$ cat src/rtl/alu_cmd_sequencer.sv
// Command FIFO + IDLE/EXEC/RESP sequencer in front of an external combinational 4-bit ALU.
// Optional sticky {ovf, carry} flags are enabled with `define ALU_CTRL_STICKY_EN.
module alu_cmd_sequencer #(
  parameter int unsigned CMD_DEPTH = 2,
  parameter logic [3:0]  ACC_INIT  = 4'h0
) (
  input  logic       clk,
  input  logic       rst_n,
  input  logic       cmd_valid,
  output logic       cmd_ready,
  input  logic [2:0] cmd_sel,
  input  logic [3:0] cmd_a,
  input  logic [3:0] cmd_b,
  input  logic       cmd_use_acc,
  output logic [3:0] alu_a,
  output logic [3:0] alu_b,
  output logic [2:0] alu_sel,
  input  logic [3:0] alu_res,
  input  logic       alu_carry,
  input  logic       alu_ovf,
  input  logic       alu_zero,
  input  logic       alu_sign,
  output logic       rsp_valid,
  input  logic       rsp_ready,
  output logic [3:0] rsp_data,
  output logic [3:0] rsp_flags,
  output logic [3:0] acc,
  output logic       busy,
  input  logic       sticky_clr,
  output logic [1:0] sticky_flags
);
  localparam int unsigned AW = $clog2(CMD_DEPTH);

  typedef struct packed {
    logic [2:0] sel;
    logic [3:0] a;
    logic [3:0] b;
    logic       use_acc;
  } cmd_t;

  typedef enum logic [1:0] {IDLE, EXEC, RESP} state_e;

  cmd_t        fifo_q [CMD_DEPTH];
  logic [AW:0] wr_ptr_q, rd_ptr_q;
  state_e      state_q, state_d;
  logic [3:0]  alu_a_q, alu_b_q, rsp_data_q, rsp_flags_q, acc_q;
  logic [2:0]  alu_sel_q;
  logic        rsp_valid_q;
  logic        empty, full, push, pop, capture;
  cmd_t        head;

  // Extra pointer MSB separates full (MSBs differ) from empty (pointers equal).
  assign empty = (wr_ptr_q == rd_ptr_q);
  assign full  = (wr_ptr_q[AW] != rd_ptr_q[AW]) && (wr_ptr_q[AW-1:0] == rd_ptr_q[AW-1:0]);
  assign push  = cmd_valid && !full;
  assign head  = fifo_q[rd_ptr_q[AW-1:0]];

  always_ff @(posedge clk) begin
    if (push) fifo_q[wr_ptr_q[AW-1:0]] <= '{sel: cmd_sel, a: cmd_a, b: cmd_b, use_acc: cmd_use_acc};
  end

  always_ff @(posedge clk or negedge rst_n) begin
    if (!rst_n) begin
      wr_ptr_q <= '0;
      rd_ptr_q <= '0;
    end else begin
      if (push) wr_ptr_q <= wr_ptr_q + {{AW{1'b0}}, 1'b1};
      if (pop)  rd_ptr_q <= rd_ptr_q + {{AW{1'b0}}, 1'b1};
    end
  end

  always_comb begin
    state_d = state_q;
    pop     = 1'b0;
    capture = 1'b0;
    unique case (state_q)
      IDLE: if (!empty) begin
        pop     = 1'b1;
        state_d = EXEC;
      end
      EXEC: begin
        capture = 1'b1;
        state_d = RESP;
      end
      RESP: if (rsp_ready) begin
        pop     = !empty;
        state_d = empty ? IDLE : EXEC;
      end
      default: state_d = IDLE;
    endcase
  end

  always_ff @(posedge clk or negedge rst_n) begin
    if (!rst_n) begin
      state_q     <= IDLE;
      alu_a_q     <= '0;
      alu_b_q     <= '0;
      alu_sel_q   <= '0;
      rsp_data_q  <= '0;
      rsp_flags_q <= '0;
      rsp_valid_q <= 1'b0;
      acc_q       <= ACC_INIT;
    end else begin
      state_q <= state_d;
      // acc is sampled here, before any capture, so chaining sees the previous result.
      if (pop) begin
        alu_sel_q <= head.sel;
        alu_b_q   <= head.b;
        alu_a_q   <= head.use_acc ? acc_q : head.a;
      end
      if (capture) begin
        rsp_data_q  <= alu_res;
        rsp_flags_q <= {alu_sign, alu_zero, alu_ovf, alu_carry};
        acc_q       <= alu_res;
        rsp_valid_q <= 1'b1;
      end else if (state_q == RESP && rsp_ready) begin
        rsp_valid_q <= 1'b0;
      end
    end
  end

`ifdef ALU_CTRL_STICKY_EN
  logic [1:0] sticky_q;

  // A clear coinciding with a capture keeps only the new capture's events.
  always_ff @(posedge clk or negedge rst_n) begin
    if (!rst_n)          sticky_q <= 2'b00;
    else if (capture)    sticky_q <= (sticky_clr ? 2'b00 : sticky_q) | {alu_ovf, alu_carry};
    else if (sticky_clr) sticky_q <= 2'b00;
  end

  assign sticky_flags = sticky_q;
`else
  logic unused_sticky_clr;
  assign unused_sticky_clr = sticky_clr;
  assign sticky_flags      = 2'b00;
`endif

  assign cmd_ready = !full;
  assign alu_a     = alu_a_q;
  assign alu_b     = alu_b_q;
  assign alu_sel   = alu_sel_q;
  assign rsp_valid = rsp_valid_q;
  assign rsp_data  = rsp_data_q;
  assign rsp_flags = rsp_flags_q;
  assign acc       = acc_q;
  assign busy      = (state_q != IDLE) || !empty;
endmodule

$ cat config.mk
export PLATFORM = asap7
export DESIGN_NAME = alu_cmd_sequencer
export DESIGN_NICKNAME = d
export VERILOG_FILES = /design/src/rtl/alu_cmd_sequencer.sv
export SDC_FILE = /design/constraint.sdc
export NUM_CORES = 1
export LEC_CHECK = 0
export BUFFER_PORTS_ARGS = -buffer_cell BUFx2_ASAP7_75t_R
export CORE_MARGIN = 0.5
export CORE_UTILIZATION = 35
export CORNER = WC
export CTS_CLUSTER_DIAMETER = 50
export DETAILED_ROUTE_END_ITERATION = 8
export SLEW_MARGIN = 20
export SYNTH_ARGS = -nofsm -noshare
export SYNTH_HDL_FRONTEND = slang
export SYNTH_SLANG_ARGS = --single-unit
$ cat constraint.sdc
# times in ps, capacitances in fF
create_clock -name clk -period 1040 [get_ports clk]
set_input_delay 104 -clock clk [delete_from_list [all_inputs] [get_ports clk]]
set_output_delay 104 -clock clk [all_outputs]
set_load 5 [all_outputs]
# Word-level counts from Yosys, hierarchy flattened
# Memory sizes are Yosys's and may differ from the RTL's.
# Cells that the tools add are included.
# classes
addsub	2
n_eq_ne	7
n_mux	13
reduce_logical	10
# op_table
op	n
1-bit 2-to-1 mux	8
2-bit case mux with 3 select lines	1
2-bit by 1-bit adder with 2-bit output (second input constant)	2
2-bit 2-to-1 mux	2
4-bit 2-to-1 mux	1
2-bit inequality test (second input constant)	2
2-bit nonzero test	2
1-bit logical AND	3
2-bit by 1-bit == test with 1-bit output (second input constant)	1
2-bit == test	1
2-bit == test (second input constant)	1
1-bit logical NOT	2
2-bit logical NOT	1
1-bit case mux with 2 select lines	1
2-bit AND reduction	1
1-bit == test	1
1-bit logical OR	1
1-bit inequality test	1
# word_totals
ff_bits	26
ramBits	24
word_cells	42
mem_count	1
# memory_table
memory	depth	width	read_ports	rd_ports_with_merged_regs	wr	line_no	source
fifo_q	2	12	1	0	1	43	cmd_t fifo_q [CMD_DEPTH];

# Depth between registers and ports, before layout
# Gate-level depths: netlist (run 1).
# logic_depth
word_depth	6
mapped_depth	6

# Worst setup path after synthesis (run 1)
# No wires, ideal clock.
# synth_path
path_kind	register to register
start	register rd_ptr_q[1]
end	register wr_ptr_q[1]
setup_time_ps	34.5
arrival_ps	332.9
slack_ps	672.6
path_stages_with_launch	6
path_buffers	2
synth_period_minus_slack_ps	367.4
path_cell_list	DFFASRHQNx1 XNOR2x1 OA211x2 BUFx6f BUFx3 XNOR2x2
# synth_between
elab_chain_cells	4
# synth_lines
element	line_no	source
start: declaration	44	logic [AW:0] wr_ptr_q, rd_ptr_q;
start signal: assignment	68	if (pop) rd_ptr_q <= rd_ptr_q + {{AW{1'b0}}, 1'b1};
1-bit inequality test	54	assign full = (wr_ptr_q[AW] != rd_ptr_q[AW]) && (wr_ptr_q[AW-1:0] == rd_ptr_q[AW-1:0]);
1-bit logical AND	54	
1-bit logical NOT	55	assign push = cmd_valid && !full;
1-bit logical AND	55	
end signal: assignment	67	if (push) wr_ptr_q <= wr_ptr_q + {{AW{1'b0}}, 1'b1};
end: declaration	44	
# No other way between the ends.
# A chain may end at the register's enable or synchronous reset.

# Final worst setup path (run 1)
# layout_path
start	register rd_ptr_q[0]
end	output busy
# layout_between
elab_chain_cells	3
# layout_lines
element	line_no	source
2-bit == test	53	assign empty = (wr_ptr_q == rd_ptr_q);
1-bit logical NOT	147	assign busy = (state_q != IDLE) || !empty;
1-bit logical OR	147	
end: declaration	28	output logic busy,
# No other way between the ends.

==> reports/summary.txt, run 1 <==
Post-CTS Setup Inserts -> 0
Seq pwr share -> 0.385
Slew HR -> 0.4223
Die H -> 10.71 um
Startpoint types -> flip-flop
Aggregate negative setup slack -> 0 ps
Worst Slack Setup Final -> 530.5 ps
Cell-by-cell trace of the critical path -> XNOR2x1 > AND4x1 > INVx1 > BUFx2
First-pass GRT wire length -> 893 um
Final slew viol count -> 0
Post-layout util -> 0.4257
CTS Buf Count -> 5
Worst reg2reg path depth -> 5
Part of the power in combinational logic -> 0.538
Yosys cell types -> 26
Nets -> 321
Min-delay src -> rsp_ready
GRT overflow -> 0
RSZ-0062 raised after global routing -> false
Post-synthesis cell count -> 231
Fillers -> 478
Post-route minimum period -> 509.5 ps
Worst hold path type -> in2reg
GRT Total Usage -> 0.06245
Core ar. -> 91.34 um^2
Seq cells post-synth -> 50
Pre-CTS setup slack -> 583.4 ps
Hold_buf cts -> 0
Register area share after synthesis -> 0.5111
Worst EP arrival -> 406 ps
Dpl cells -> 359
Longest Clk Path Bufs -> 2
YS warnings -> 1
MaxCap Viol Count -> 0
Status -> finished clean
Hold path depth -> 2
Post-CTS Resized -> 0
Slowest-stage cell, CP -> DFFASRHQNx1
Htree depth -> 2
Setup violators final -> 0
Most common cell after layout, fill and taps aside -> BUFx2
Routed wl M3 -> 238 um
FMAX -> 1963 MHz
Skew final -> 9.934 ps
Psw -> 0.1071 mW
Final ANT Viol Nets -> 0
TritonCTS clock tree -> done
Synthesized area per cell -> 0.1428 um^2
Row count -> 35
Skew-Pair Late Insertion Delay -> 85 ps
Worst vdd ir -> 1866 uV
Final Hold Viols -> 0
PwrDens -> 6805 mW/mm^2
Final GP Congestion -> 0.4995
Reg2reg start -> rd_ptr_q[0]
Worst-path fanout max -> 8
CP bufs+invs -> 2
# DRC -> 0
Hold Crit Endpoint -> rsp_valid
Avg Vias per Cell -> 5.624
Worst slew pin tran -> 184.9 ps
Fraction of layout cells with a size suffix above 1 -> 0.3266
R2R Setup Slk -> 579 ps
Largest net degree at the start of global routing -> 27
M2 Routed Length -> 227 um
Initial Utilization -> 0.3611
Diodes inserted -> 0
Die area -> 114.6 um^2
Total vias in the final route -> 2064
Ports -> 53
Final instance area -> 38.88 um^2
Post-Route WL -> 545 um
Routed len/inst -> 1.485 um
Max incr delay on CP -> 154 ps
Placed Area -> 38.23 um^2
Root Driver -> BUFx2
Synthesized area -> 32.98 um^2
Internal -> 0.1572 mW
Total Power -> 0.2646 mW
Worst Path Required -> 936 ps
DRT iter0 DRCs -> 49
Clock power share -> 0.078
Final Non-Filler Cells -> 367
Sink Count -> 50
Hold slack -> 20.46 ps
Net Sw Frac -> 0.4047
Buffers on Ports -> 49
WL M4 -> 59 um
CP endpoint kind -> output pin
Vias in the first global route -> 1966
HPWL after DPL -> 387 um
Clock slew at reported path FFs -> 70 ps
Most frequent cells in the layout -> 57 x BUFx2, 30 x INVx1, 29 x AO21x1, 26 x DFFASRHQNx1, 26 x TIEHIx1
Reg2Reg Capture Point -> alu_a[1]
CP delay by family, top -> flip-flops
Critical path class -> reg2out
Die Wd -> 10.71 um
Final period utilization -> 0.4899
Area grow syn2layout -> 17.90%
Static Leak -> 344.3 nW
Drt first pass iters -> 2
-- kinds of logic after synthesis --
group	share of synthesized area
compound gates	0.2042
simple gates	0.1574
buf+inv	0.09416
flops	0.5111
xor+xnor	0.03050
other cells	0.002653
-- final cells by class --
| type | count | area, um^2 | area share |
|---|---|---|---|
| flip-flops and latches | 50 | 16.85 | 0.4334 |
| clock buffers | 7 | 0.5832 | 0.01500 |
| repair buffers | 52 | 3.791 | 0.09749 |
| multi-input cells | 128 | 12.93 | 0.3326 |
| well taps | 70 | 2.041 | 0.05249 |
| clock inverters | 1 | 0.07290 | 0.001875 |
| inverters | 31 | 1.385 | 0.03562 |
| tie cells | 28 | 1.225 | 0.03150 |
-- cells in the mapped netlist (all sizes together) --
| cell | count | share of area |
|---|---|---|
| BUF | 20 | 0.052 |
| TIELO | 1 | 0.0013 |
| AO21 | 29 | 0.077 |
| OA21 | 16 | 0.050 |
| XNOR2 | 5 | 0.026 |
| AND2 | 9 | 0.024 |
| AOI211 | 7 | 0.037 |
| NAND2 | 21 | 0.056 |
| TIEHI | 1 | 0.0013 |
| XOR2 | 1 | 0.0049 |
| OR3 | 3 | 0.0080 |
| AO221 | 1 | 0.0044 |
| INV | 31 | 0.042 |
| AOI21 | 1 | 0.0035 |
| AOI22 | 1 | 0.0044 |
| DFFHQN | 24 | 0.21 |
| DFFASRHQN | 26 | 0.30 |
| NOR2 | 14 | 0.037 |
| AND4 | 1 | 0.0031 |
| AND3 | 10 | 0.027 |
| OA211 | 8 | 0.028 |
| OR4 | 1 | 0.0031 |
-- layer usage --
metal,GRT usage,part of all wire,vias to the layer above
M7,0,0,-
M6,0,0,0
M5,0.02470,0.037,0
M4,0.02527,0.11,29
M3,0.1167,0.44,92
M2,0.1414,0.42,1110
M1,-,-,833
-- flip-flops by register name, summed over array words and instances, names as in the netlist --
signal / cells
fifo_q: 24
acc: 4
alu_a: 4
alu_b: 4
rsp_flags: 4
alu_sel: 3
rd_ptr_q: 2
state_q: 2
wr_ptr_q: 2
rsp_valid: 1
-- power by group through the flow --
stage	Combinational [mW]	Sequential, mW	Clock [mW]
3_3_place_gp	0.142	0.104	0
6_report	0.142	0.102	0.0205
4_1_cts	0.144	0.102	0.0209
3_5_place_dp	0.143	0.104	0
2_1_floorplan	0.132	0.0980	0
5_1_grt	0.150	0.104	0.0220
-- worst reg2reg max path, stage by stage, from the launching register on --
cell and delay (ps):
DFFASRHQNx1 154, BUFx2 81, INVx1 67, OA211x2 83
OR3x1 46, OA21x2 29
-- worst max path at each step --
stage | startpoint | to | cells past startpoint
after floorplan | rd_ptr_q[1] | wr_ptr_q[1] | 5
after CTS | rd_ptr_q[0] | busy | 4
after detailed placement | rd_ptr_q[0] | alu_a[1] | 5
after global placement | rd_ptr_q[0] | alu_a[1] | 5
after global routing | rd_ptr_q[0] | busy | 4
final | rd_ptr_q[0] | busy | 4
(Power assumes the default switching activity.)
==> inputs of run 2 (changes only) <==
- ABC_AREA: default -> 1
- clock period: 1040 -> 491 ps (I/O delays scaled with it)
==> reports/summary.txt, run 2 <==
First-pass GRT wire length -> 1074 um (+20%)
Root Driver -> BUFx4
Worst hold path type -> in2reg
Diodes inserted -> 0 (unchanged)
Worst vdd ir -> 5090 uV (+170%)
Most common cell after layout, fill and taps aside -> BUFx2
Ports -> 53 (unchanged)
Post-synthesis simple-gate area fraction -> 0.2842 (+0.1268)
# DRC -> 0 (unchanged)
Post-route minimum period -> 460.4 ps
RSZ-0062 raised after global routing -> false
Most frequent cells in the layout -> 65 x BUFx2, 48 x INVx1, 42 x OAI21x1, 29 x NAND2x1
Count leader, synth -> INVx1
Slew HR -> 0.2579 (-0.1644)
Avg Vias per Cell -> 5.409 (-3.8%)
Setup violators final -> 0 (unchanged)
Core ar. -> 117.8 um^2 (+29%)
Final GP Congestion -> 0.4937 (-1.2%)
Adder-cell share of the synthesized area -> 0 (unchanged)
Routed wl M3 -> 315 um (+32%)
Max incr delay on CP -> 130 ps (-24 ps)
Sequential Area -> 16.85 um^2 (unchanged)
Multi-input gate area -> 20.44 um^2 (+58%)
Final ANT Viol Nets -> 0 (unchanged)
Total vias in the final route -> 2472 (+20%)
Static Leak -> 419.0 nW (+22%)
Worst Slack Setup Final -> 30.61 ps (-499.9 ps)
CP endpoint kind -> output pin
Post-synthesis cell count -> 300 (+30%)
DRT iter0 DRCs -> 79 (+61%)
Synthesized area per cell -> 0.1406 um^2 (-1.6%)
Longest Clk Path Bufs -> 2 (unchanged)
Clock slew at reported path FFs -> 41 ps (-28 ps)
Cell-by-cell trace of the critical path -> XNOR2x1 > NAND2x1 > OR3x1 > BUFx2
Final period utilization -> 0.9377
Die area -> 143.4 um^2 (+25%)
Max reg flops -> 24 (unchanged)
Final slew viol count -> 0 (unchanged)
Row count -> 40 (+14%)
Slowest-stage cell, CP -> DFFASRHQNx1
Skew-Pair Late Insertion Delay -> 84 ps (about the same)
YS warnings -> 1 (unchanged)
WL M4 -> 29 um (-51%)
Final Hold Viols -> 0 (unchanged)
Startpoint types -> flip-flop
Drt first pass iters -> 3 (+1)
Fraction of layout cells with a size suffix above 1 -> 0.2865 (-0.04013)
Largest net degree at the start of global routing -> 28 (+3.7%)
Aggregate negative setup slack -> 0 ps (unchanged)
Die Wd -> 11.98 um (+12%)
Htree depth -> 2 (unchanged)
Routed len/inst -> 1.368 um (-7.9%)
Die H -> 11.98 um (+12%)
Worst slew pin tran -> 237.5 ps (+52.61 ps)
Register area share after synthesis -> 0.3997 (-0.1113)
HPWL after DPL -> 456.1 um (+18%)
GRT overflow -> 0 (unchanged)
M2 Routed Length -> 252 um (+11%)
CP delay by family, top -> flip-flops
Ys async rst share -> 0.5200 (unchanged)
Largest family of logic cells by synthesized area -> simple AND/OR/NAND/NOR gates
CTS Buf Count -> 5 (unchanged)
Worst Path Required -> 442 ps (-494 ps)
PwrDens -> 13580 mW/mm^2 (+100%)
Post-CTS Resized -> 0 (unchanged)
Top sig layer -> M5
Status -> finished clean
XOR/XNOR Fraction of Synth Area -> 0.03112 (+0.0006164)
Pre-CTS setup slack -> 84.31 ps (-499.1 ps)
Worst EP arrival -> 411 ps (+6 ps)
Skew final -> 5.734 ps (-4.200 ps)
MaxCap Viol Count -> 0 (unchanged)
Initial Utilization -> 0.3579 (-0.003134)
Area grow syn2layout -> 15.42%
Post-synth top cells -> 48 x INVx1, 42 x OAI21x1, 29 x NAND2x1
CP bufs+invs -> 1 (-1)
Post-synthesis compound-gate area fraction -> 0.1694 (-0.03481)
Vias in the first global route -> 2418 (+23%)
GRT Total Usage -> 0.05710 (-0.005349)
Seq cells post-synth -> 50 (unchanged)
Buffers on Ports -> 49 (unchanged)
FMAX -> 2172 MHz
Yosys cell types -> 27 (+3.8%)
Synthesized area -> 42.17 um^2 (+28%)
Critical path class -> reg2out
Post-layout util -> 0.4131 (-0.01258)
TritonCTS clock tree -> done
Nets -> 401 (+25%)
Sink Count -> 50 (unchanged)
Worst-path fanout max -> 5 (-3)
Synth top area share -> 0.2337 (-0.06510)
Fillers -> 616 (+29%)
Post-Route WL -> 625 um (+15%)
Biggest area consumer among synthesized cells -> DFFASRHQNx1
Top post-synthesis cells by area -> DFFASRHQNx1 23%, DFFHQNx1 17%, OAI21x1 12%
Commonest register cell after synthesis -> DFFASRHQNx1
## run 2: cells by family (layout without fill, tap and decap cells)
group / Yosys count / in the layout
simple gates: 101 / 101
buf+inv: 72 / 123
compound gates: 67 / 67
flops: 50 / 50
xor+xnor: 8 / 8
other cells: 2 / 28
## run 2: worst paths after layout
path,slack [ps],depth (start not counted),start,to
hold reg to reg,91,3,fifo_q[0][1],fifo_q[0][1]
hold / removal,6,3,cmd_b[0],fifo_q[0][1]
setup / recovery,31,4,wr_ptr_q[0],busy
setup reg to reg,81,5,rd_ptr_q[0],alu_a[2]
max in group asynchronous,433,2,rst_n,alu_sel[0]
min in group asynchronous,12,2,rst_n,acc[3]
## run 2: repair_timing
action	in CTS	in global routing
setup buffers	0	0
hold buffers	9	0
endpoints found under the hold margin	34	0
## run 2: per-stage QoR
stage	power, mW	cell area, um^2	hold slack, ps	instances
2_1_floorplan	0.5906	43.30	20.85	326
3_5_place_dp	0.6218	47.28	86.20	440
3_3_place_gp	0.6174	47.28	85.24	440
5_1_grt	0.6920	48.67	0.7435	457
4_1_cts	0.6689	48.67	3.490	457
6_report	0.6611	48.67	5.748	457
## run 2: area by class of cell
| cell class | instances | area share |
|---|---|---|
| tap | 80 | 0.04793 |
| inverter | 50 | 0.04554 |
| timing repair buffer | 65 | 0.1001 |
| tie | 28 | 0.02516 |
| multi-input combinational | 176 | 0.4200 |
| clock buffer | 8 | 0.01498 |
| sequential | 50 | 0.3463 |
## run 2: power breakdown
part	internal (mW)	switching, mW	total, mW	leakage [nW]
Clock	0.0191	0.0287	0.0478	11.1
Sequential	0.173	0.0287	0.202	132
Combinational	0.150	0.262	0.412	276
## run 2: worst reg2reg max path, stage by stage, from the launching register on
cell and delay (ps):
DFFASRHQNx1 124, BUFx2 82, NOR2x1 66, AO21x1 61, OAI21x1 25, OAI21x1 19
## run 2: metal layers
| layer | vias to the layer above | GRT usage |
|---|---|---|
| M6 | 0 | 0 |
| M4 | 40 | 0.01695 |
| M3 | 82 | 0.1126 |
| M1 | 1038 | - |
| M2 | 1312 | 0.1254 |
| M5 | 0 | 0.02512 |
| M7 | - | 0 |
